===== src/rtl/iter_divider.sv =====
// Multi-cycle signed restoring divider with start/busy/done handshake.
// One quotient bit per clock on magnitudes, then a sign-fixup cycle.
module iter_divider #(
  parameter int WIDTH = 16
) (
  input  logic             clock,
  input  logic             reset,
  input  logic             start,
  input  logic [WIDTH-1:0] dataa,
  input  logic [WIDTH-1:0] datab,
  output logic             busy,
  output logic             done,
  output logic [WIDTH-1:0] quotient,
  output logic [WIDTH-1:0] remainder,
  output logic             divzero
);

  localparam int CW = $clog2(WIDTH);

  typedef enum logic [1:0] {
    IDLE,
    RUN,
    FIX
  } state_t;

  state_t state, state_n;

  logic             sa, sb;
  logic [WIDTH-1:0] dvd;
  logic [WIDTH-1:0] dvs;
  logic [WIDTH-1:0] prem;
  logic [CW-1:0]    cnt;
  logic [WIDTH:0]   sh;
  logic [WIDTH:0]   diff;
  logic             neg;

  function automatic logic [WIDTH-1:0] mag(input logic [WIDTH-1:0] v);
    mag = v[WIDTH-1] ? -v : v;
  endfunction

  assign busy = (state != IDLE);

  // Shifted partial remainder and trial difference, one bit wider.
  assign sh   = {prem, dvd[WIDTH-1]};
  assign diff = sh - {1'b0, dvs};
  assign neg  = diff[WIDTH];

  always_comb begin
    state_n = state;
    unique case (state)
      IDLE: if (start) state_n = (datab == '0) ? FIX : RUN;
      RUN:  if (cnt == '0) state_n = FIX;
      FIX:  state_n = IDLE;
      default: state_n = IDLE;
    endcase
  end

  always_ff @(posedge clock or posedge reset) begin
    if (reset) state <= IDLE;
    else       state <= state_n;
  end

  always_ff @(posedge clock or posedge reset) begin
    if (reset) begin
      sa        <= 1'b0;
      sb        <= 1'b0;
      dvd       <= '0;
      dvs       <= '0;
      prem      <= '0;
      cnt       <= '0;
      done      <= 1'b0;
      quotient  <= '0;
      remainder <= '0;
      divzero   <= 1'b0;
    end else begin
      done <= 1'b0;
      unique case (state)
        IDLE: begin
          if (start) begin
            sa   <= dataa[WIDTH-1];
            sb   <= datab[WIDTH-1];
            dvd  <= mag(dataa);
            dvs  <= mag(datab);
            prem <= '0;
            cnt  <= CW'(WIDTH - 1);
          end
        end
        RUN: begin
          prem <= neg ? sh[WIDTH-1:0] : diff[WIDTH-1:0];
          dvd  <= {dvd[WIDTH-2:0], ~neg};
          cnt  <= cnt - CW'(1);
        end
        FIX: begin
          done <= 1'b1;
          // Zero divisor skips RUN, so dvd still holds |dataa|.
          if (dvs == '0) begin
            quotient  <= '1;
            remainder <= sa ? -dvd : dvd;
            divzero   <= 1'b1;
          end else begin
            quotient  <= (sa ^ sb) ? -dvd : dvd;
            remainder <= sa ? -prem : prem;
            divzero   <= 1'b0;
          end
        end
        default: ;
      endcase
    end
  end

endmodule


===== config.mk =====
export PLATFORM = ihp-sg13g2
export DESIGN_NAME = iter_divider
export DESIGN_NICKNAME = d
export VERILOG_FILES = /design/src/rtl/iter_divider.sv
export SDC_FILE = /design/constraint.sdc
export NUM_CORES = 1
export LEC_CHECK = 0
export ABC_AREA = 1
export BUFFER_PORTS_ARGS = -buffer_cell sg13g2_buf_1
export CAP_MARGIN = 0
export CORE_UTILIZATION = 60
export CTS_BUF_LIST = sg13g2_buf_16
export DETAILED_ROUTE_END_ITERATION = 8
export PLACE_DENSITY = 0.8
export SYNTH_ARGS = -nofsm -noshare
export SYNTH_HDL_FRONTEND = slang
export SYNTH_SLANG_ARGS = --single-unit

===== constraint.sdc =====
create_clock -name clock -period 5.77 [get_ports clock]
set_clock_uncertainty 0.05 [all_clocks]
set_input_delay 0.2885 -clock clock [delete_from_list [all_inputs] [get_ports clock]]
set_output_delay 0.2885 -clock clock [all_outputs]
set_load 0.02 [all_outputs]

==> reports/results.ini, run 1 <==
[clocking]
cts_buffers = 17
post_cts_resized = 0
clk_pin_slew_ns = 0.03
cts_setup_buffers = 0
cts-root-buf = buf_16
clock_latency_ns = 0.22
h-tree-depth = 4
clkSinkCount = 90
clockBufferDepth = 2
cts_hold_buf = 0
cts_tree = done

[timing]
fin_crit_sh_pct = 45.4
slew_headroom_pct = 79.2
maxClockFrequency_ghz = 0.382
setup_ws_ns = 3.15
drv_fanout = 1
rsz0062_at_grt = no
hold_violations = 0
finalCriticalPeriod_ns = 2.62
tightest_slew_ns = 0.521
whs_ns = 0.240
setup-violations-final = 0
timing.setup.tns_ns = 0
maxSlewViolCount = 0

[synthesis]
synth_fp_nets = 825
synth.distinct_cells = 28
netlist_area_sq_um = 10700
synth_top_area_share_pct = 41.2
yosysTopAreaCell = dfrbpq_1
ys_seq_elements = 90
avgSynthCellArea_sq_um = 13.6
yosys-top-cells-area = dfrbpq_1 41%, nand2_1 7.9%, o21ai_1 6.7%
synth_cells = 790
ys_warn_count = 1
ys_seq_area_share_pct = 41.2

[die]
well_tap_count = 0
die_width_um = 169
die_h_um = 169
ioPinCount = 70
num_rows = 34
core-area_sq_um = 17100
die-area_sq_um = 28400
start_util_pct = 62.7

[place]
port_buffers = 69
dp_hpwl_um = 17100
place_area_sq_um = 11100
placedCellCount = 870
dp_slack_ns = 3.25
place_congestion = 0.516

[detailed_routing]
wl_metal4_um = 1640
wl_metal3_um = 9790
ant_nets = 0
first_iter_violations = 441
avgRoutedWirePerCell_um = 23.8
route.vias.total = 5667
viasPerCell = 6.35
dr.pass1.iters = 5
drt_wl_total_um = 21300
drc_errors = 0
wl_metal2_um = 9810

[layout]
layout-drive-gt1-share_pct = 3.92
diodes = 0
num-fill-cells = 845
post-route-cell-area_sq_um = 11900
area.growth.synth_to_final_pct = 11.0
nets = 924
stdcell_count = 893

[critical_path]
cp_slowest_stage_delay_ns = 0.25
critPathArrivalTime_ns = 2.66
crit_fanout = 8
slowest_stage = dfrbpq_1
required_ns = 5.81
crit_path_cell_trace = inv_1, nor2_1, a21oi_2, nor2b_2, nor2b_2, nand2_2, nand3_1, nand2_2, nand3_1, nand2_1, nand3_1, nand2_1, nand3_1, nand2_2, nand3_1, nand2_2, nand3_1, nand2_2, nand3_1, a21oi_2, buf_1, nand3_1, nand3_1
crit_top_cell = nand3_1
startpoint_type = register
cp-end-kind = register
critPathKind = register to register

[global_routing]
grt_start_max_net_pins = 17
antenna_found_initial = 0
overflow = 0
grt_pass1_vias = 5591
grt_first_pass_wirelength_um = 34600
track_usage_pct = 10.3

[power_and_ir_drop]
vdd_drop_max_mv = 2.59
powerDensity_nw_per_um2 = 259
p_leak_uw = 0.393

[run]
cap_violations = 0

[status]
violations = fanout limit
status = finished, violations left

[hold_path]
hp-class = input port to register

## metal layers
| metal | share of wire (%) | track usage, % | up-vias |
|---|---|---|---|
| Metal2 | 46 | 25.1 | 2531 |
| Metal3 | 46 | 16.3 | 259 |
| Metal4 | 7.7 | 0.896 | 6 |
| Metal1 | - | - | 2871 |
| Metal5 | 0.038 | 0 | - |
## cells by family after synthesis
logic type                after synthesis  synth area share [%]
buffers and inverters                 148                  10.3
muxes                                   2                 0.339
AOI/OAI and AO/OA                     203                  18.6
xor gates and xnor gates               53                  7.18
DFF                                    90                  41.2
and+or+nand+nor                       294                  22.4
## cell usage after synthesis
cell and n:
inv_2 1, a21oi_1 68, nor2b_1 3, nor2b_2 2, nor2_2 5, buf_1 32, nor2_1 62, a21o_1 20
buf_8 12, buf_4 2, a221oi_1 1, a22oi_1 33, nand2_2 8, nand3_1 65, nand3b_1 5, or2_1 2
xor2_1 8, nand4_1 5, nand2b_1 12, a21oi_2 2, xnor2_1 45, dfrbpq_1 90, inv_1 101, nor3_1 7
nand2_1 116, o21ai_1 79, mux2_1 2, and2_1 2
## stage by stage
stage                     power [uW]  util, %
after detailed placement        2440     64.8
after CTS                       3080     69.5
after floorplan                 2180        -
final                           3080     69.5
after global routing            3260     69.5
after global placement          2400     64.8
## registers in the layout (all words and copies together), names as in the netlist
| signal | flops |
|---|---|
| quotient | 16 |
| state | 2 |
| remainder | 16 |
| sb | 1 |
| sa | 1 |
| dvs | 16 |
| dvd | 16 |
| done | 1 |
| divzero | 1 |
| cnt | 4 |
| prem | 16 |
## layout by cell type (no fill, tap or decap)
cell,instances
buf_1,126
nand2_1,116
inv_1,107
dfrbpq_1,90
o21ai_1,79
a21oi_1,68
nand3_1,65
nor2_1,62
xnor2_1,45
a22oi_1,33
a21o_1,20
buf_16,17
nand2b_1,12
xor2_1,8
nand2_2,8
nor3_1,7
nand3b_1,5
nand4_1,5
nor2_2,5
nor2b_1,3
or2_1,2
mux2_1,2
a21oi_2,2
nor2b_2,2
and2_1,2
inv_2,1
a221oi_1,1
## worst max-delay path, delay by kind of cell (launching register included)
kind            cells  cell delay [ns]
simple gates       19             1.69
buf+inv             2             0.27
compound gates      2             0.26
flops               1             0.25
## power breakdown
group          switching (uW)  internal [uW]
clock                     192            428
sequential                145           1220
combinational             712            390
total                    1050           2030
## final timing paths
kind,cells past startpoint,startpoint,slack [ns],endpoint
worst min register to register,2,remainder[3],0.24,remainder[3]
worst max-delay path,23,prem[0],3.15,prem[11]
max in group asynchronous,7,reset,4.09,prem[8]
min in group asynchronous,2,reset,0.32,cnt[3]
worst min-delay path,3,datab[0],0.24,dvs[0]
worst max register to register,23,prem[0],3.15,prem[11]
## final cells by class
| class | instances | area (sq um) | area share, % |
|---|---|---|---|
| Multi-Input combinational cell | 552 | 5200 | 43.7 |
| Sequential cell | 90 | 4410 | 37.1 |
| Timing Repair Buffer | 126 | 914 | 7.70 |
| Clock buffer | 17 | 771 | 6.49 |
| Inverter | 102 | 557 | 4.69 |
| Clock inverter | 6 | 32.7 | 0.275 |
Power figures use the tool's default switching activity.
==> run 2, diff against run 1 <==
Clock period 5.77 ns to 2.6 ns, I/O delays scaled along.
==> reports/results.ini, run 2 (synthesized netlist as in run 1, its figures left out) <==
[status]
status = finished, violations left
violations = fanout limit

[power_and_ir_drop]
p_leak_uw = 0.391
power_uw = 6870
powerDensity_nw_per_um2 = 573
vdd_drop_max_mv = 8.49

[clocking]
clk_pin_slew_ns = 0.02
cts_tree = done
clock_latency_ns = 0.22
clockBufferDepth = 2
h-tree-depth = 4
cts_buffers = 17
cts-root-buf = buf_16
clkSinkCount = 90

[timing]
fin_crit_sh_pct = 93.4
maxSlewViolCount = 0
drv_fanout = 1
setup-violations-final = 0
maxClockFrequency_ghz = 0.412
timing.setup.tns_ns = 0
setup_ws_ns = 0.172
hold_violations = 0
finalCriticalPeriod_ns = 2.43
whs_ns = 0.0939
tightest_slew_ns = 0.488
slew_headroom_pct = 80.5

[global_routing]
grt_pass1_vias = 5460
antenna_found_initial = 0
track_usage_pct = 10.0
grt_first_pass_wirelength_um = 33500
grt_start_max_net_pins = 17
overflow = 0

[detailed_routing]
avgRoutedWirePerCell_um = 22.9
drc_errors = 0
dr.pass1.iters = 4
first_iter_violations = 373
ant_nets = 0
route.vias.total = 5632
viasPerCell = 6.25
drt_wl_total_um = 20700

[hold_path]
hp-class = input port to register

[layout]
area.growth.synth_to_final_pct = 11.9
num-fill-cells = 838
multiInputGateArea_sq_um = 5210
layout_common_cells = 131 x buf_1, 115 x nand2_1, 107 x inv_1
nets = 932
stdcell_count = 901
layout-drive-gt1-share_pct = 4.66
regArea_sq_um = 4410
diodes = 0
final_common_cell = buf_1

[run]
cap_violations = 0

[die]
ioPinCount = 70
well_tap_count = 0
start_util_pct = 62.7
die_h_um = 169
die_width_um = 169
core-area_sq_um = 17100
num_rows = 34
die-area_sq_um = 28400

[critical_path]
crit_fanout = 6
startpoint_type = register
cp-end-kind = register
critPathArrivalTime_ns = 2.47
required_ns = 2.64
critPathKind = register to register

[place]
place_congestion = 0.512
placedCellCount = 871
dp_slack_ns = 0.135
port_buffers = 69
dp_hpwl_um = 16700

## run 2: cell types whose count changed in the layout (fill, tap and decap cells not counted)
cell | before | now
dfrbpq_1 | 90 | 88
buf_2 | 0 | 1
nand2_1 | 116 | 115
nor2_2 | 5 | 6
nand2_2 | 8 | 9
dfrbpq_2 | 0 | 2
buf_1 | 126 | 131
buf_8 | 0 | 2
nor2_1 | 62 | 61
## run 2: final timing paths
| check | slack, ns | cells past startpoint | end | start |
|---|---|---|---|---|
| worst max-delay path | 0.17 | 22 | prem[2] | prem[1] |
| worst min-delay path | 0.09 | 3 | dvs[0] | datab[0] |
| worst max register to register | 0.17 | 22 | prem[2] | prem[1] |
| worst min register to register | 0.24 | 2 | remainder[3] | remainder[3] |
| max in group asynchronous | 1.59 | 5 | prem[8] | reset |
| min in group asynchronous | 0.17 | 2 | dvd[15] | reset |
## run 2: final cells by class
cell class                 count  share of cell area [%]
timing repair buffer         134                    8.40
clock inverter                 6                   0.272
inverter                     102                    4.65
clock buffer                  17                    6.43
multi-input combinational    552                    43.4
sequential                    90                    36.8
## run 2: repair_timing
item / 4_1_cts / 5_1_grt
setup buffers: 0 / 7
hold buffers: 0 / 0
endpoints found under the setup margin: 0 / 12
resized for setup: 0 / 10
## run 2: power breakdown
part / total [uW] / internal, uW / switching (uW)
Combinational: 2490 / 912 / 1570
Clock: 1370 / 949 / 419
Sequential: 3020 / 2700 / 318
Total: 6870 / 4560 / 2310
## run 2: metal layers
| metal | share of wire, % | wire [um] | global-route usage (%) |
|---|---|---|---|
| Metal3 | 47 | 9810 | 16.4 |
| Metal5 | 0.17 | 36 | 0 |
| Metal4 | 6.6 | 1360 | 0.896 |
| Metal2 | 46 | 9460 | 23.7 |
## run 2: critical path, stage by stage (launching register included)
cell and delay [ns]:
dfrbpq_1 0.26, xnor2_1 0.15, nor2b_2 0.14, nor2b_2 0.05, nand2_2 0.04, nand3_1 0.13, nand2_2 0.06, nand3_1 0.09
nand2_1 0.06, nand3_1 0.10, nand2_1 0.07, nand3_1 0.13, nand2_2 0.06, nand3_1 0.11, nand2_2 0.05, nand3_1 0.12
nand2_2 0.05, nand3_1 0.12, a21oi_2 0.15, buf_1 0.12, buf_1 0.08, nand2_1 0.06, nand3_1 0.04
## run 2: through the flow
step | area, sq um | util, %
after global placement | 11100 | 64.9
final | 12000 | 70.1
after global routing | 12000 | 70.1
after CTS | 11900 | 69.6
after floorplan | 10700 | -
after detailed placement | 11100 | 64.9
